Note: the PDK is modified. The flow below ran on IHP SG13G2 with a modified .lib file, in which the cells' delays, pin capacitances and power were randomly rescaled. The results are therefore not those of the original IHP SG13G2. The other PDK files (.lef, .gds, wire RC) are unchanged.

<file path="config.mk">
export PLATFORM = ihp-sg13g2
export DESIGN_NAME = ultra_das_beamformer
export DESIGN_NICKNAME = d
export VERILOG_FILES = /design/src/rtl/ultra_das_beamformer.sv
export SDC_FILE = /design/constraint.sdc
export NUM_CORES = 2
export LEC_CHECK = 0
export ABC_CLOCK_PERIOD_IN_PS = 4600
export BUFFER_PORTS_ARGS = -buffer_cell sg13g2_buf_2
export CORE_ASPECT_RATIO = 0.75
export CORE_UTILIZATION = 40
export CTS_CLUSTER_DIAMETER = 150
export CTS_CLUSTER_SIZE = 5
export DETAILED_ROUTE_END_ITERATION = 8
export LIB_FILES = /design/modified/sg13g2_stdcell_typ_1p20V_25C.lib
export PLACE_DENSITY = 0.57
export SETUP_SLACK_MARGIN = 0.05
export SLEW_MARGIN = 20
export SYNTH_ARGS = -nofsm -noshare
export SYNTH_HDL_FRONTEND = slang
export SYNTH_SLANG_ARGS = --single-unit
</file>
<file path="constraint.sdc">
create_clock -name clk -period 4.6 [get_ports clk]
set_clock_uncertainty 0.1 [all_clocks]
set_input_delay 0.92 -clock clk [delete_from_list [all_inputs] [get_ports clk]]
set_output_delay 0.92 -clock clk [all_outputs]
set_load 0.02 [all_outputs]
</file>
<file path="src/rtl/ultra_das_beamformer.sv">
// ultra_das_beamformer
// Multi-channel delay-and-sum beamformer. Each channel has its own programmable
// delay, which is realised with a per-channel circular buffer. Processing is
// framed by a start/busy/done FSM.
//
// State table:
//   state   | meaning
//   IDLE    | waiting for start; delay registers writable
//   RUN     | accepting FRAME_LEN input beats (in_ready high)
//   DRAIN   | max_d internal zero-input beats flush the delayed tails
//
// Ports:
//   clk        in   system clock, rising edge
//   reset      in   asynchronous active-high reset
//   cfg_we     in   delay write strobe (IDLE only)
//   cfg_ch     in   channel index for the delay write
//   cfg_delay  in   requested delay; clamped to MAX_DELAY-1
//   start      in   frame start pulse (IDLE only)
//   in_valid   in   in_data holds a valid beat
//   in_ready   out  high in RUN
//   in_data    in   packed samples, ch k at [k*DATA_WIDTH +: DATA_WIDTH]
//   out_valid  out  out_data valid this cycle
//   out_data   out  signed delay-and-sum result
//   busy       out  high in RUN or DRAIN
//   done       out  one-cycle pulse, the cycle after the last out_valid
module ultra_das_beamformer #(
    parameter int NUM_CH     = 4,
    parameter int DATA_WIDTH = 16,
    parameter int MAX_DELAY  = 64,
    parameter int FRAME_LEN  = 256,
    parameter int CH_W       = $clog2(NUM_CH),
    parameter int DLY_W      = 8
) (
    input  logic                           clk,
    input  logic                           reset,
    input  logic                           cfg_we,
    input  logic [CH_W-1:0]                cfg_ch,
    input  logic [DLY_W-1:0]               cfg_delay,
    input  logic                           start,
    input  logic                           in_valid,
    output logic                           in_ready,
    input  logic [NUM_CH*DATA_WIDTH-1:0]   in_data,
    output logic                           out_valid,
    output logic [DATA_WIDTH+CH_W-1:0]     out_data,
    output logic                           busy,
    output logic                           done
);

    localparam int AW = (MAX_DELAY > 1) ? $clog2(MAX_DELAY) : 1;
    localparam int OW = DATA_WIDTH + CH_W;
    localparam int NW = $clog2(FRAME_LEN + MAX_DELAY) + 1;

    localparam logic [AW-1:0]    PTR_LAST  = AW'(MAX_DELAY - 1);
    localparam logic [NW-1:0]    N_LAST    = NW'(FRAME_LEN - 1);
    localparam logic [NW-1:0]    N_FRAME   = NW'(FRAME_LEN);
    localparam logic [DLY_W-1:0] DLY_CLAMP = DLY_W'(MAX_DELAY - 1);

    typedef enum logic [1:0] {
        S_IDLE  = 2'd0,
        S_RUN   = 2'd1,
        S_DRAIN = 2'd2
    } state_t;

    state_t r_state;
    state_t w_state_nxt;

    logic [AW-1:0]                 r_delay [NUM_CH];
    logic [AW-1:0]                 r_wptr;
    logic [NW-1:0]                 r_n;
    logic signed [DATA_WIDTH-1:0]  r_mem [NUM_CH][MAX_DELAY];
    logic                          r_out_valid;
    logic [OW-1:0]                 r_out_data;
    logic                          r_fin;
    logic                          r_done;

    logic [AW-1:0]                 w_max_d;
    logic [AW-1:0]                 w_cfg_eff;
    logic [AW-1:0]                 w_wptr_nxt;
    logic                          w_acc;
    logic                          w_beat;
    logic                          w_run_last;
    logic                          w_drain_last;
    logic                          w_fin;
    logic                          w_in_ready;
    logic                          w_busy;
    logic signed [DATA_WIDTH-1:0]  w_x   [NUM_CH];
    logic signed [DATA_WIDTH-1:0]  w_tap [NUM_CH];
    logic [AW-1:0]                 w_rd  [NUM_CH];
    logic signed [OW-1:0]          w_sum;

    always_comb begin
        w_max_d = '0;
        for (int k = 0; k < NUM_CH; k++) begin
            if (r_delay[k] > w_max_d) begin
                w_max_d = r_delay[k];
            end
        end
    end

    assign w_cfg_eff  = (cfg_delay > DLY_CLAMP) ? AW'(DLY_CLAMP) : AW'(cfg_delay);
    assign w_wptr_nxt = (r_wptr == PTR_LAST) ? '0 : r_wptr + AW'(1);

    assign w_acc        = (r_state == S_RUN) && in_valid;
    assign w_beat       = w_acc || (r_state == S_DRAIN);
    assign w_run_last   = w_acc && (r_n == N_LAST);
    assign w_drain_last = (r_state == S_DRAIN) &&
                          (r_n == N_FRAME + NW'(w_max_d) - NW'(1));
    // Final beat of the frame; done follows its output by one cycle.
    assign w_fin        = (w_run_last && (w_max_d == '0)) || w_drain_last;

    always_comb begin
        w_state_nxt = r_state;
        w_in_ready  = 1'b0;
        w_busy      = 1'b0;
        case (r_state)
            S_IDLE: begin
                if (start) begin
                    w_state_nxt = S_RUN;
                end
            end
            S_RUN: begin
                w_in_ready = 1'b1;
                w_busy     = 1'b1;
                if (w_run_last) begin
                    w_state_nxt = (w_max_d != '0) ? S_DRAIN : S_IDLE;
                end
            end
            S_DRAIN: begin
                w_busy = 1'b1;
                if (w_drain_last) begin
                    w_state_nxt = S_IDLE;
                end
            end
            default: w_state_nxt = S_IDLE;
        endcase
    end

    always_ff @(posedge clk or posedge reset) begin
        if (reset) begin
            r_state <= S_IDLE;
        end else begin
            r_state <= w_state_nxt;
        end
    end

    // Per-channel tap. Delay 0 bypasses the buffer; taps that would reach
    // before the start of the frame read as zero, so stale buffer contents
    // are never used.
    always_comb begin
        w_sum = '0;
        for (int k = 0; k < NUM_CH; k++) begin
            w_x[k]   = (r_state == S_RUN) ? in_data[k*DATA_WIDTH +: DATA_WIDTH] : '0;
            w_rd[k]  = (r_wptr >= r_delay[k]) ? (r_wptr - r_delay[k])
                                              : (r_wptr + AW'(MAX_DELAY) - r_delay[k]);
            w_tap[k] = '0;
            if (r_delay[k] == '0) begin
                w_tap[k] = w_x[k];
            end else if (r_n >= NW'(r_delay[k])) begin
                w_tap[k] = r_mem[k][w_rd[k]];
            end
            w_sum = w_sum + OW'(w_tap[k]);
        end
    end

    // Drain beats write zeros so that later taps see x[m] = 0 past the frame.
    always_ff @(posedge clk) begin
        if (w_beat) begin
            for (int k = 0; k < NUM_CH; k++) begin
                r_mem[k][r_wptr] <= w_x[k];
            end
        end
    end

    always_ff @(posedge clk or posedge reset) begin
        if (reset) begin
            r_wptr      <= '0;
            r_n         <= '0;
            r_out_valid <= 1'b0;
            r_out_data  <= '0;
            r_fin       <= 1'b0;
            r_done      <= 1'b0;
            for (int k = 0; k < NUM_CH; k++) begin
                r_delay[k] <= '0;
            end
        end else begin
            r_out_valid <= w_beat;
            if (w_beat) begin
                r_out_data <= w_sum;
            end
            r_fin  <= w_fin;
            r_done <= r_fin;
            if (r_state == S_IDLE) begin
                if (cfg_we) begin
                    r_delay[cfg_ch] <= w_cfg_eff;
                end
                if (start) begin
                    r_n    <= '0;
                    r_wptr <= '0;
                end
            end else if (w_beat) begin
                r_n    <= r_n + NW'(1);
                r_wptr <= w_wptr_nxt;
            end
        end
    end

    assign in_ready  = w_in_ready;
    assign busy      = w_busy;
    assign out_valid = r_out_valid;
    assign out_data  = r_out_data;
    assign done      = r_done;

endmodule
</file>
<file path="ihp-sg13g2_excerpts/config.mk">
# From ihp-sg13g2/config.mk (excerpt)
# A value set with ?= is a default, which the design's own settings replace.
export DONT_USE_CELLS += \
sg13g2_lgcp_1 \
sg13g2_sighold \
sg13g2_slgcp_1 \
sg13g2_dfrbp_2
export MIN_ROUTING_LAYER    ?= Metal2
export MAX_ROUTING_LAYER    ?= Metal5
</file>
<file path="ihp-sg13g2_excerpts/tech.lef">
# From ihp-sg13g2/lef/sg13g2_tech.lef (excerpt)
LAYER Metal1
  TYPE ROUTING ;
  DIRECTION HORIZONTAL ;
  PITCH 0.42 ;
  WIDTH 0.16 ;
END Metal1
LAYER Metal2
  TYPE ROUTING ;
  DIRECTION VERTICAL ;
  PITCH 0.48 ;
  WIDTH 0.20 ;
END Metal2
LAYER Metal3
  TYPE ROUTING ;
  DIRECTION HORIZONTAL ;
  PITCH 0.42 ;
  WIDTH 0.20 ;
END Metal3
LAYER Metal4
  TYPE ROUTING ;
  DIRECTION VERTICAL ;
  PITCH 0.48 ;
  WIDTH 0.20 ;
END Metal4
LAYER Metal5
  TYPE ROUTING ;
  DIRECTION HORIZONTAL ;
  PITCH 0.42 ;
  WIDTH 0.20 ;
END Metal5
# From ihp-sg13g2/lef/sg13g2_stdcell.lef (excerpt)
SITE CoreSite
  CLASS CORE ;
  SIZE 0.48 BY 3.78 ;
END CoreSite
</file>
<file path="ihp-sg13g2_excerpts/setRC.tcl">
# From ihp-sg13g2/setRC.tcl (excerpt)
# kohm/um and pF/um, for estimates until the routed wires are extracted.
set_layer_rc -layer Metal2 -resistance 2.53519E-03 -capacitance 1.69121E-04
set_layer_rc -layer Metal3 -resistance 1.54329E-03 -capacitance 1.82832E-04
set_layer_rc -layer Metal4 -resistance 6.31424E-04 -capacitance 1.66454E-04
set_layer_rc -layer Metal5 -resistance 6.84051E-04 -capacitance 8.57431E-05
set_wire_rc -signal -resistance 2.07259E-03 -capacitance 1.73072E-04
set_wire_rc -clock -resistance 2.48603E-03 -capacitance 1.44812E-04
</file>
<file path="ihp-sg13g2_excerpts/modified/cells.lib">
/* modified .lib (not the original values) */
/* An excerpt, not the whole library; the values are the modified ones that the flow read. It holds,
   for a selection of cell families, the type with the most instances after synthesis. Some cells of
   the worst setup path after layout are included. Delay tables are given for some arcs of that
   path, cut to the rows and columns near its slews and loads. Of an arc's conditions, only those
   that set its delay on the path are kept. The other tables are samples, cut to their first index
   points. Everything else is left out. */
/* /design/modified/sg13g2_stdcell_typ_1p20V_25C.lib (modified) */
library (sg13g2_stdcell_typ_1p20V_25C) {
  delay_model : table_lookup;
  capacitive_load_unit (1,pf);
  leakage_power_unit : "1pW";
  time_unit : "1ns";
  voltage_unit : "1V";
  nom_voltage : 1.2;
  power_lut_template (POWER_7x7ds1) {
    variable_1 : input_transition_time;
    variable_2 : total_output_net_capacitance;
  }
  lu_table_template (TIMING_DELAY_7x7ds1) {
    variable_1 : input_net_transition;
    variable_2 : total_output_net_capacitance;
  }
  power_lut_template (passive_POWER_7x1ds1) {
    variable_1 : input_transition_time;
  }
  cell (sg13g2_a21oi_1) {
    area : 9.072;
    cell_leakage_power : 174.005;
    pin (Y) {
      direction : "output";
      function : "!((A1*A2)+B1)";
      max_capacitance : 0.3;
    }
    pin (A1) {
      direction : "input";
      capacitance : 0.00304406;
    }
    pin (A2) {
      direction : "input";
      capacitance : 0.00307998;
    }
    pin (B1) {
      direction : "input";
      capacitance : 0.00290707;
    }
  }
  cell (sg13g2_a22oi_1) {
    area : 10.8486;
    pin (Y) {
      direction : "output";
      function : "!((A1*A2)+(B1*B2))";
      max_capacitance : 0.3;
      timing () {
        related_pin : "A2";
        timing_sense : negative_unate;
        timing_type : combinational;
        when : "(A1 * B1)";
        cell_rise (TIMING_DELAY_7x7ds1) {
          index_1 ("0.0186, 0.0966");
          index_2 ("0.001, 0.0234, 0.039");
          values ( \
            "0.0638471, 0.199857, 0.292908", \
            "0.0950947, 0.234989, 0.328615" \
          );
        }
      }
    }
    pin (A1) {
      direction : "input";
      capacitance : 0.00313465;
    }
    pin (A2) {
      direction : "input";
      capacitance : 0.00312665;
    }
    pin (B1) {
      direction : "input";
      capacitance : 0.00306825;
    }
    pin (B2) {
      direction : "input";
      capacitance : 0.00304554;
    }
  }
  cell (sg13g2_and2_1) {
    area : 9.072;
    cell_leakage_power : 158.251;
    pin (X) {
      direction : "output";
      function : "(A*B)";
      max_capacitance : 0.3;
      timing () {
        related_pin : "A";
        timing_sense : positive_unate;
        timing_type : combinational;
        cell_rise (TIMING_DELAY_7x7ds1) {
          index_1 ("0.0186, 0.0966, 0.174");
          index_2 ("0.001, 0.0234");
          values ( \
            "0.0828719, 0.168853", \
            "0.123109, 0.210306", \
            "0.149514, 0.237744" \
          );
        }
      }
    }
    pin (A) {
      direction : "input";
      capacitance : 0.00333075;
    }
    pin (B) {
      direction : "input";
      capacitance : 0.00332232;
    }
  }
  cell (sg13g2_buf_1) {
    area : 7.2576;
    cell_leakage_power : 109.214;
    pin (X) {
      direction : "output";
      function : "A";
      max_capacitance : 0.3;
      timing () {
        related_pin : "A";
        timing_sense : positive_unate;
        timing_type : combinational;
        cell_fall (TIMING_DELAY_7x7ds1) {
          index_1 ("0.0186, 0.0966");
          index_2 ("0.001, 0.0234");
          values ( \
            "0.0474285, 0.0971019", \
            "0.0769332, 0.127922" \
          );
        }
      }
    }
    pin (A) {
      direction : "input";
      capacitance : 0.00239919;
    }
  }
  cell (sg13g2_dfrbpq_1) {
    area : 48.9888;
    cell_leakage_power : 571.778;
    pin (Q) {
      direction : "output";
      function : "IQ";
      max_capacitance : 0.3;
      timing () {
        related_pin : "CLK";
        timing_sense : non_unate;
        timing_type : rising_edge;
        cell_rise (TIMING_DELAY_7x7ds1) {
          index_1 ("0.0186, 0.0966");
          index_2 ("0.001, 0.0234");
          values ( \
            "0.118797, 0.168383", \
            "0.147351, 0.197374" \
          );
        }
      }
    }
    pin (CLK) {
      direction : "input";
      capacitance : 0.00265889;
      internal_power () {
        rise_power (passive_POWER_7x1ds1) {
          index_1 ("0.0186, 0.0966, 0.174");
          values ( \
            "0.0123724, 0.0119398, 0.0119693" \
          );
        }
      }
    }
    pin (D) {
      direction : "input";
      capacitance : 0.00136284;
    }
    pin (RESET_B) {
      direction : "input";
      capacitance : 0.00488319;
    }
    ff (IQ,IQN) {
      clear : "RESET_B'";
      clocked_on : "CLK";
      next_state : "D";
    }
  }
  cell (sg13g2_inv_1) {
    area : 5.4432;
    cell_leakage_power : 76.8639;
    pin (Y) {
      direction : "output";
      function : "!(A)";
      max_capacitance : 0.3;
      timing () {
        related_pin : "A";
        timing_sense : negative_unate;
        timing_type : combinational;
        cell_rise (TIMING_DELAY_7x7ds1) {
          index_1 ("0.0186, 0.0966");
          index_2 ("0.001, 0.0234");
          values ( \
            "0.0193308, 0.0798031", \
            "0.0374434, 0.119736" \
          );
        }
      }
    }
    pin (A) {
      direction : "input";
      capacitance : 0.0029248;
    }
  }
  cell (sg13g2_mux4_1) {
    area : 38.1024;
    cell_leakage_power : 650.965;
    pin (X) {
      direction : "output";
      function : "(A0*(!S0*!S1))+(A1*(S0*!S1))+(A2*(!S0*S1))+(A3*(S0*S1))";
      max_capacitance : 0.3;
      timing () {
        related_pin : "A2";
        timing_sense : positive_unate;
        timing_type : combinational;
        cell_fall (TIMING_DELAY_7x7ds1) {
          index_1 ("0.0186, 0.0966");
          index_2 ("0.001, 0.0234, 0.039");
          values ( \
            "0.154594, 0.228349, 0.264371", \
            "0.183664, 0.257429, 0.293854" \
          );
        }
      }
      internal_power () {
        related_pin : "S1";
        rise_power (POWER_7x7ds1) {
          index_1 ("0.0186, 0.0966, 0.174");
          index_2 ("0.001, 0.0234");
          values ( \
            "0.0088494, 0.00920545", \
            "0.00919855, 0.0096298", \
            "0.00952217, 0.00984834" \
          );
        }
      }
    }
    pin (A0) {
      direction : "input";
      capacitance : 0.00378406;
    }
    pin (A1) {
      direction : "input";
      capacitance : 0.00375325;
    }
    pin (A2) {
      direction : "input";
      capacitance : 0.00378223;
    }
    pin (A3) {
      direction : "input";
      capacitance : 0.00386622;
    }
    pin (S0) {
      direction : "input";
      capacitance : 0.0112183;
    }
    pin (S1) {
      direction : "input";
      capacitance : 0.00682455;
    }
  }
  cell (sg13g2_nand2_1) {
    area : 7.2576;
    cell_leakage_power : 121.868;
    pin (Y) {
      direction : "output";
      function : "!(A*B)";
      max_capacitance : 0.3;
      timing () {
        related_pin : "A";
        timing_sense : negative_unate;
        timing_type : combinational;
        cell_rise (TIMING_DELAY_7x7ds1) {
          index_1 ("0.0186, 0.0966, 0.174");
          index_2 ("0.001, 0.0234, 0.039");
          values ( \
            "0.020219, 0.0773057, 0.115785", \
            "0.038898, 0.115267, 0.155119", \
            "0.0482196, 0.145344, 0.189956" \
          );
        }
      }
    }
    pin (A) {
      direction : "input";
      capacitance : 0.00291479;
    }
    pin (B) {
      direction : "input";
      capacitance : 0.0030079;
    }
  }
  cell (sg13g2_nor2_1) {
    area : 7.2576;
    cell_leakage_power : 170.822;
    pin (Y) {
      direction : "output";
      function : "!(A+B)";
      max_capacitance : 0.3;
    }
    pin (A) {
      direction : "input";
      capacitance : 0.00374004;
    }
    pin (B) {
      direction : "input";
      capacitance : 0.00359044;
    }
  }
  cell (sg13g2_nor2b_2) {
    area : 12.7008;
    pin (Y) {
      direction : "output";
      function : "!(A+!B_N)";
      max_capacitance : 0.6;
      timing () {
        related_pin : "B_N";
        timing_sense : positive_unate;
        timing_type : combinational;
        cell_rise (TIMING_DELAY_7x7ds1) {
          index_1 ("0.0186, 0.0966");
          index_2 ("0.001, 0.0468");
          values ( \
            "0.103696, 0.282456", \
            "0.153891, 0.332808" \
          );
        }
      }
    }
    pin (A) {
      direction : "input";
      capacitance : 0.00697613;
    }
    pin (B_N) {
      direction : "input";
      capacitance : 0.00329698;
    }
  }
  cell (sg13g2_o21ai_1) {
    area : 9.072;
    cell_leakage_power : 131.706;
    pin (Y) {
      direction : "output";
      function : "!((A1+A2)*B1)";
      max_capacitance : 0.3;
      timing () {
        related_pin : "A2";
        timing_sense : negative_unate;
        timing_type : combinational;
        cell_rise (TIMING_DELAY_7x7ds1) {
          index_1 ("0.0186, 0.0966");
          index_2 ("0.001, 0.0234");
          values ( \
            "0.0836318, 0.309401", \
            "0.125693, 0.360349" \
          );
        }
      }
      internal_power () {
        related_pin : "B1";
        rise_power (POWER_7x7ds1) {
          index_1 ("0.0186, 0.0966, 0.174");
          index_2 ("0.001, 0.0234, 0.039");
          values ( \
            "0.00298622, 0.00389179, 0.00387835", \
            "0.00271579, 0.0034756, 0.00354432", \
            "0.00297724, 0.00322053, 0.00346097" \
          );
        }
      }
    }
    pin (A1) {
      direction : "input";
      capacitance : 0.00333783;
    }
    pin (A2) {
      direction : "input";
      capacitance : 0.00330719;
    }
    pin (B1) {
      direction : "input";
      capacitance : 0.00317753;
    }
  }
  cell (sg13g2_or2_1) {
    area : 9.072;
    cell_leakage_power : 187.279;
    pin (X) {
      direction : "output";
      function : "(A+B)";
      max_capacitance : 0.3;
      timing () {
        related_pin : "A";
        timing_sense : positive_unate;
        timing_type : combinational;
        cell_fall (TIMING_DELAY_7x7ds1) {
          index_1 ("0.0186, 0.0966");
          index_2 ("0.001, 0.0234");
          values ( \
            "0.0695462, 0.118032", \
            "0.091566, 0.140669" \
          );
        }
      }
    }
    pin (A) {
      direction : "input";
      capacitance : 0.00286375;
    }
    pin (B) {
      direction : "input";
      capacitance : 0.00266466;
    }
  }
  cell (sg13g2_tiehi) {
    area : 7.2576;
    cell_leakage_power : 82.4539;
    pin (L_HI) {
      direction : "output";
      function : "1";
    }
  }
  cell (sg13g2_xnor2_1) {
    area : 14.5152;
    cell_leakage_power : 202.558;
    pin (Y) {
      direction : "output";
      function : "!(A^B)";
      max_capacitance : 0.3;
    }
    pin (A) {
      direction : "input";
      capacitance : 0.00708346;
    }
    pin (B) {
      direction : "input";
      capacitance : 0.00641127;
    }
  }
  cell (sg13g2_xor2_1) {
    area : 14.5152;
    pin (X) {
      direction : "output";
      function : "(A^B)";
      max_capacitance : 0.3;
      timing () {
        related_pin : "B";
        timing_sense : non_unate;
        timing_type : combinational;
        cell_fall (TIMING_DELAY_7x7ds1) {
          index_1 ("0.0966, 0.174, 0.3294");
          index_2 ("0.001, 0.0234");
          values ( \
            "0.070465, 0.181414", \
            "0.0893454, 0.21961", \
            "0.115424, 0.279875" \
          );
        }
      }
    }
    pin (A) {
      direction : "input";
      capacitance : 0.00723904;
    }
    pin (B) {
      direction : "input";
      capacitance : 0.00647087;
    }
  }
}
</file>
Results with the modified .lib:
# [Use of the excerpt's cells after synthesis]
[synth_cell_usage] cell_type="nand2_1" n=4426 total_area_um2=32122.1
[synth_cell_usage] cell_type="o21ai_1" n=4370 total_area_um2=39644.6
[synth_cell_usage] cell_type="dfrbpq_1" n=4159 total_area_um2=203744.4
[synth_cell_usage] cell_type="buf_1" n=1723 total_area_um2=12504.8
[synth_cell_usage] cell_type="mux4_1" n=1138 total_area_um2=43360.5
[synth_cell_usage] cell_type="nor2_1" n=314 total_area_um2=2278.9
[synth_cell_usage] cell_type="a21oi_1" n=248 total_area_um2=2249.9
[synth_cell_usage] cell_type="xnor2_1" n=113 total_area_um2=1640.2
[synth_cell_usage] cell_type="inv_1" n=91 total_area_um2=495.3
[synth_cell_usage] cell_type="and2_1" n=90 total_area_um2=816.5
[synth_cell_usage] cell_type="a22oi_1" n=58 total_area_um2=629.2
[synth_cell_usage] cell_type="or2_1" n=37 total_area_um2=335.7
[synth_cell_usage] cell_type="xor2_1" n=33 total_area_um2=479.0
[synth_cell_usage] cell_type="nor2b_2" n=3 total_area_um2=38.1
[synth_cell_usage] cell_type="tiehi" n=1 total_area_um2=7.3
[synth_cell_usage] cell_type="other types (27)" n=1460 total_area_um2=18842.5
[synth_cell_usage] cell_type="all cells" n=18264 total_area_um2=359189.1

# [Cell delays on the worst setup path of the routed design]
# With extracted wires. A load is pins plus wire; the timer also models wire resistance, so a delay can differ from the table's value at that load.
[layout_launch] kind="reg-to-reg" launch_clk_at_ns=0.5450
[layout_arcs] cell_type="dfrbpq_1" pins="CLK -> Q" edges="rise -> rise" wire_delay_in_ns=0.0000 input_transition_ns=0.0194 fanout=2 load_pF=0.0095 arc_delay_ns=0.1378 out_arrival_ns=0.6829
[layout_arcs] cell_type="nor2b_2" pins="B_N -> Y" edges="rise -> rise" wire_delay_in_ns=0.0000 input_transition_ns=0.0366 fanout=3 load_pF=0.0114 arc_delay_ns=0.1560 out_arrival_ns=0.8389
[layout_arcs] cell_type="a221oi_1" pins="B1 -> Y" edges="rise -> fall" wire_delay_in_ns=0.0001 input_transition_ns=0.0887 fanout=3 load_pF=0.0179 arc_delay_ns=0.1590 out_arrival_ns=0.9981
[layout_arcs] cell_type="buf_2" pins="A -> X" edges="fall -> fall" wire_delay_in_ns=0.0003 input_transition_ns=0.1517 fanout=5 load_pF=0.0210 arc_delay_ns=0.1280 out_arrival_ns=1.1264
[layout_arcs] cell_type="o21ai_1" pins="A2 -> Y" edges="fall -> rise" wire_delay_in_ns=0.0003 input_transition_ns=0.0427 fanout=1 load_pF=0.0106 arc_delay_ns=0.1945 out_arrival_ns=1.3212
[layout_arcs] cell_type="buf_2" pins="A -> X" edges="rise -> rise" wire_delay_in_ns=0.0002 input_transition_ns=0.1952 fanout=6 load_pF=0.0324 arc_delay_ns=0.1551 out_arrival_ns=1.4764
[layout_arcs] cell_type="and2_1" pins="A -> X" edges="rise -> rise" wire_delay_in_ns=0.0008 input_transition_ns=0.0710 fanout=2 load_pF=0.0154 arc_delay_ns=0.1658 out_arrival_ns=1.6430
[layout_arcs] cell_type="buf_8" pins="A -> X" edges="rise -> rise" wire_delay_in_ns=0.0002 input_transition_ns=0.0930 fanout=8 load_pF=0.0357 arc_delay_ns=0.0950 out_arrival_ns=1.7381
[layout_arcs] cell_type="buf_4" pins="A -> X" edges="rise -> rise" wire_delay_in_ns=0.0005 input_transition_ns=0.0300 fanout=8 load_pF=0.1268 arc_delay_ns=0.1516 out_arrival_ns=1.8902
[layout_arcs] cell_type="mux2_1" pins="S -> X" edges="rise -> fall" wire_delay_in_ns=0.0139 input_transition_ns=0.1271 fanout=1 load_pF=0.0170 arc_delay_ns=0.2068 out_arrival_ns=2.1109
[layout_arcs] cell_type="mux4_1" pins="A2 -> X" edges="fall -> fall" wire_delay_in_ns=0.0004 input_transition_ns=0.0694 fanout=1 load_pF=0.0188 arc_delay_ns=0.2318 out_arrival_ns=2.3430
[layout_arcs] cell_type="a221oi_1" pins="B2 -> Y" edges="fall -> rise" wire_delay_in_ns=0.0006 input_transition_ns=0.0816 fanout=1 load_pF=0.0210 arc_delay_ns=0.3223 out_arrival_ns=2.6660
[layout_arcs] cell_type="[3 not listed]"
[layout_arcs] cell_type="xnor2_1" pins="B -> Y" edges="rise -> rise" wire_delay_in_ns=0.0002 input_transition_ns=0.1776 fanout=2 load_pF=0.0120 arc_delay_ns=0.1764 out_arrival_ns=3.3431
[layout_arcs] cell_type="xor2_1" pins="B -> X" edges="rise -> fall" wire_delay_in_ns=0.0001 input_transition_ns=0.1478 fanout=2 load_pF=0.0092 arc_delay_ns=0.1284 out_arrival_ns=3.4716
[layout_arcs] cell_type="a22oi_1" pins="A2 -> Y" edges="fall -> rise" wire_delay_in_ns=0.0001 input_transition_ns=0.0927 fanout=2 load_pF=0.0140 arc_delay_ns=0.1745 out_arrival_ns=3.6462
[layout_arcs] cell_type="nor3_2" pins="B -> Y" edges="rise -> fall" wire_delay_in_ns=0.0002 input_transition_ns=0.1658 fanout=1 load_pF=0.0060 arc_delay_ns=0.1008 out_arrival_ns=3.7472
[layout_arcs] cell_type="or2_1" pins="A -> X" edges="fall -> fall" wire_delay_in_ns=0.0001 input_transition_ns=0.0635 fanout=2 load_pF=0.0080 arc_delay_ns=0.0973 out_arrival_ns=3.8447
[layout_arcs] cell_type="a221oi_1" pins="A2 -> Y" edges="fall -> rise" wire_delay_in_ns=0.0001 input_transition_ns=0.0309 fanout=1 load_pF=0.0156 arc_delay_ns=0.2635 out_arrival_ns=4.1082
[layout_arcs] cell_type="buf_4" pins="A -> X" edges="rise -> rise" wire_delay_in_ns=0.0004 input_transition_ns=0.2620 fanout=3 load_pF=0.0258 arc_delay_ns=0.1698 out_arrival_ns=4.2785
[layout_arcs] cell_type="o21ai_1" pins="A2 -> Y" edges="rise -> fall" wire_delay_in_ns=0.0007 input_transition_ns=0.0461 fanout=2 load_pF=0.0096 arc_delay_ns=0.1219 out_arrival_ns=4.4011
[layout_arcs] cell_type="a21o_2" pins="A2 -> X" edges="fall -> fall" wire_delay_in_ns=0.0001 input_transition_ns=0.1064 fanout=4 load_pF=0.0249 arc_delay_ns=0.2091 out_arrival_ns=4.6102
[layout_arcs] cell_type="buf_1" pins="A -> X" edges="fall -> fall" wire_delay_in_ns=0.0006 input_transition_ns=0.0654 fanout=1 load_pF=0.0039 arc_delay_ns=0.0716 out_arrival_ns=4.6824
[layout_arcs] cell_type="a221oi_1" pins="B1 -> Y" edges="fall -> rise" wire_delay_in_ns=0.0000 input_transition_ns=0.0212 fanout=1 load_pF=0.0038 arc_delay_ns=0.1267 out_arrival_ns=4.8091
[layout_arcs] cell_type="a221oi_1" pins="C1 -> Y" edges="rise -> fall" wire_delay_in_ns=0.0000 input_transition_ns=0.1390 fanout=1 load_pF=0.0017 arc_delay_ns=0.0627 out_arrival_ns=4.8718
[layout_capture] arrival_ns=4.8718 t_required_ns=4.9372 path_slack_ns=0.0653

Results with the modified .lib:
==> flow_summary.ini <==
[run_status]
status = complete, but fails checks
failed_checks = max-fanout violations

[synth]
ys_ff_latch = 4159
synthDistinctLibCells = 42
synth_cells = 18300
avgSynthCellArea_um2 = 19.7
synth_area_um2 = 359000
synth_flop_cell = dfrbpq_1
yosysWarnings = 1
seq_area_frac_synth = 0.567

[die]
die_y_um = 856
initial_core_util = 0.402
io_pins = 101
rows = 216
core_area_um2 = 893000
taps = 0
die-area_um2 = 966000
die_x_um = 1130

[cts]
cts_buffers = 1030
cts_sinks = 4159
clk_latency_ns = 0.56
clockBufferDepth = 5
cts_tree = built
clk_root_buffer_cell = buf_16
clk_pin_slew_worst_paths_ns = 0.02
htreeDepth = 7

[grt]
grt.total_usage = 0.126
grt_pass1_vias = 153000
antenna_found_initial = 37
grt_max_degree = 17
grt_pass1_wl_um = 1340000
overflow = 0

[pwr]
p_leak_nw = 42200
max-vdd-ir-drop_mv = 26.3
total_power_mw = 196
powerDensity_nw_per_um2 = 435

[routing]
drt-metal2-wl_um = 441000
drtIter0Drc = 9575
vias = 155000
metal4RoutedLength_um = 36900
drt_first_pass_iters = 5
drtAntennaViolNets = 0
viasPerCell = 6.26
wl_metal3_um = 495000
wire_per_inst_um = 39.5
wl_um = 975000
drc_errors = 0

[sta]
tightest_slew_ns = 1.09
fanout_violations = 7
finalSetupViolations = 0
hold_viol_final = 0
final-max-slew-violation-count = 0
rsz0062_at_grt = yes
fmax_ghz = 0.221
slew_headroom = 0.565
fin_crit_ns = 4.53
period_share = 0.986

[setup_path]
arrival_ns = 4.87
end_kind = register
worst_path_largest_cell_delay_ns = 0.32
critPathLaunchType = register
timing_worst_setup_path_type = register to register
critical_path_required_ns = 4.94
crit_top_cell = a221oi_1
path_max_fanout = 8
slowest_stage = a221oi_1

[final_layout]
fin_util = 0.504
seq_area_um2 = 204000
fin_area_um2 = 450000
final_nets = 24700
final_layout_size_suffix_gt1_frac = 0.0854
multi_input_area_um2 = 138000
area_growth_pct = 25.4
fill_cells = 48500

[min_path]
hold_class = register to register

[placed_design]
gp_congestion = 0.506
dpl.hpwl_um = 764000
place_area_um2 = 399000
io_buffers = 100

[flow_run]
drv_cap = 0
==> report_power, final <==
group / switching, mW / total [mW] / internal, mW
logic: 20.8 / 46.8 / 25.9
registers: 5.79 / 82.5 / 76.7
clock network: 14.3 / 66.7 / 52.4
==> worst paths after layout <==
check                           startpoint      endpoint  slack, ns  cells after the start
max in group asynchronous            reset  out_data[11]       2.76                      5
worst min register to register       r_fin          done       0.04                      0
worst max-delay path            r_delay[6]  out_data[16]       0.07                     26
min in group asynchronous            reset   r_delay[11]       0.74                      2
worst min-delay path                 r_fin          done       0.04                      0
worst max register to register  r_delay[6]  out_data[16]       0.07                     26
==> metrics by stage <==
step / setup TNS, ns / setup slack (ns) / hold WS [ns] / cells
after CTS: 0 / 0.0513 / 0.0430 / 24700
final: 0 / 0.0653 / 0.0430 / 24700
after global placement: -4.54 / -0.600 / 0.0398 / 23500
after detailed placement: -4.85 / -0.575 / 0.0389 / 23500
after global routing: -0.668 / -0.196 / 0.0433 / 24700
after floorplan: 0 / 0.380 / 0.0385 / 22400
==> what timing repair did <==
action / in CTS / in global routing
setup buffers: 32 / 48
hold buffers: 0 / 0
resized for setup: 56 / 166
pin swaps: 29 / 90
setup endpoints to repair: 13 / 13
==> cells in the final DEF (no fill, tap or decap), types with 6 or more instances in the layout <==
| master | count |
|---|---|
| and2_1 | 87 |
| or4_1 | 6 |
| buf_16 | 1094 |
| xor2_1 | 33 |
| nand3b_1 | 20 |
| a221oi_1 | 118 |
| nand2b_1 | 128 |
| tiehi | 4096 |
| xnor2_1 | 113 |
| nand4_1 | 46 |
| nor3_1 | 105 |
| nor4_1 | 33 |
| nor4_2 | 10 |
| or3_1 | 16 |
| nor3_2 | 17 |
| or2_1 | 37 |
| o21ai_1 | 4370 |
| dfrbpq_1 | 4154 |
| nor2_1 | 310 |
| buf_1 | 2469 |
| a21oi_1 | 241 |
| nor2b_2 | 12 |
| a21oi_2 | 8 |
| a22oi_1 | 58 |
| nor2b_1 | 29 |
| a21o_1 | 43 |
| buf_2 | 615 |
| and4_1 | 7 |
| and3_1 | 13 |
| buf_4 | 202 |
| mux4_1 | 1138 |
| inv_2 | 8 |
| nand3_1 | 86 |
| buf_8 | 110 |
| nand2_1 | 4422 |
| antennanp | 20 |
| inv_1 | 87 |
| nor2_2 | 9 |
| mux2_1 | 328 |
==> critical path: cells and delay by family (launching register included) <==
family                    cells  cell delay [ns]
AOI/OAI and AO/OA             9             1.62
muxes                         2             0.44
buffers and inverters         7             0.96
DFF                           1             0.14
and+or+nand+nor               4             0.53
xor gates and xnor gates      4             0.62
==> Yosys cell counts (20+ instances only) <==
cell	count	area, um^2
nand2b_1	129	1170
buf_1	1723	12500
o21ai_1	4370	39600
nand3_1	86	780
a21o_1	45	572
nand3b_1	20	254
nand2_1	4426	32100
buf_2	245	2220
mux4_1	1138	43400
and2_1	90	816
nor2b_1	38	345
nor3_1	116	1050
xor2_1	33	479
mux2_1	330	5990
xnor2_1	113	1640
buf_8	30	708
nand4_1	46	501
dfrbpq_1	4159	204000
nor4_1	41	446
nor2_1	314	2280
buf_4	149	2160
a22oi_1	58	629
inv_1	91	495
a21oi_1	248	2250
or2_1	37	336
a221oi_1	118	1710
==> per-layer routing <==
layer | share of wire | GRT usage | vias to the layer above
Metal5 | 0.0031 | 0.000910 | -
Metal2 | 0.45 | 0.264 | 73900
Metal4 | 0.038 | 0.00339 | 148
Metal3 | 0.51 | 0.234 | 3782
Metal1 | - | - | 76900
==> cell families (layout without fill, tap and decap cells) <==
family / count (synthesis) / count (layout) / synth area share
muxes: 1468 / 1468 / 0.137
and+or+nand+nor: 5407 / 5407 / 0.114
other: 1 / 4116 / 0.0000202
xor gates and xnor gates: 146 / 146 / 0.00590
buffers and inverters: 2242 / 4585 / 0.0506
DFF: 4159 / 4159 / 0.567
AOI/OAI and AO/OA: 4841 / 4841 / 0.125
==> sequential cells by signal, summed over array words and instances, names as in the netlist <==
name and count:
done 1, r_mem 4096, out_valid 1, out_data 18, r_delay 24, r_wptr 6
r_state 2, r_fin 1, r_n 10
==> final cells by class <==
cell class                      instances  area share
Sequential cell                      4159       0.452
Clock buffer                         1095       0.110
Inverter                               94     0.00116
Tie cell                             4096      0.0660
Timing Repair Buffer                 3395      0.0645
Antenna cell                           20    0.000242
Clock inverter                          1   0.0000161
Multi-Input combinational cell      11900       0.305
No activity file was read; power rests on OpenSTA's default activity.
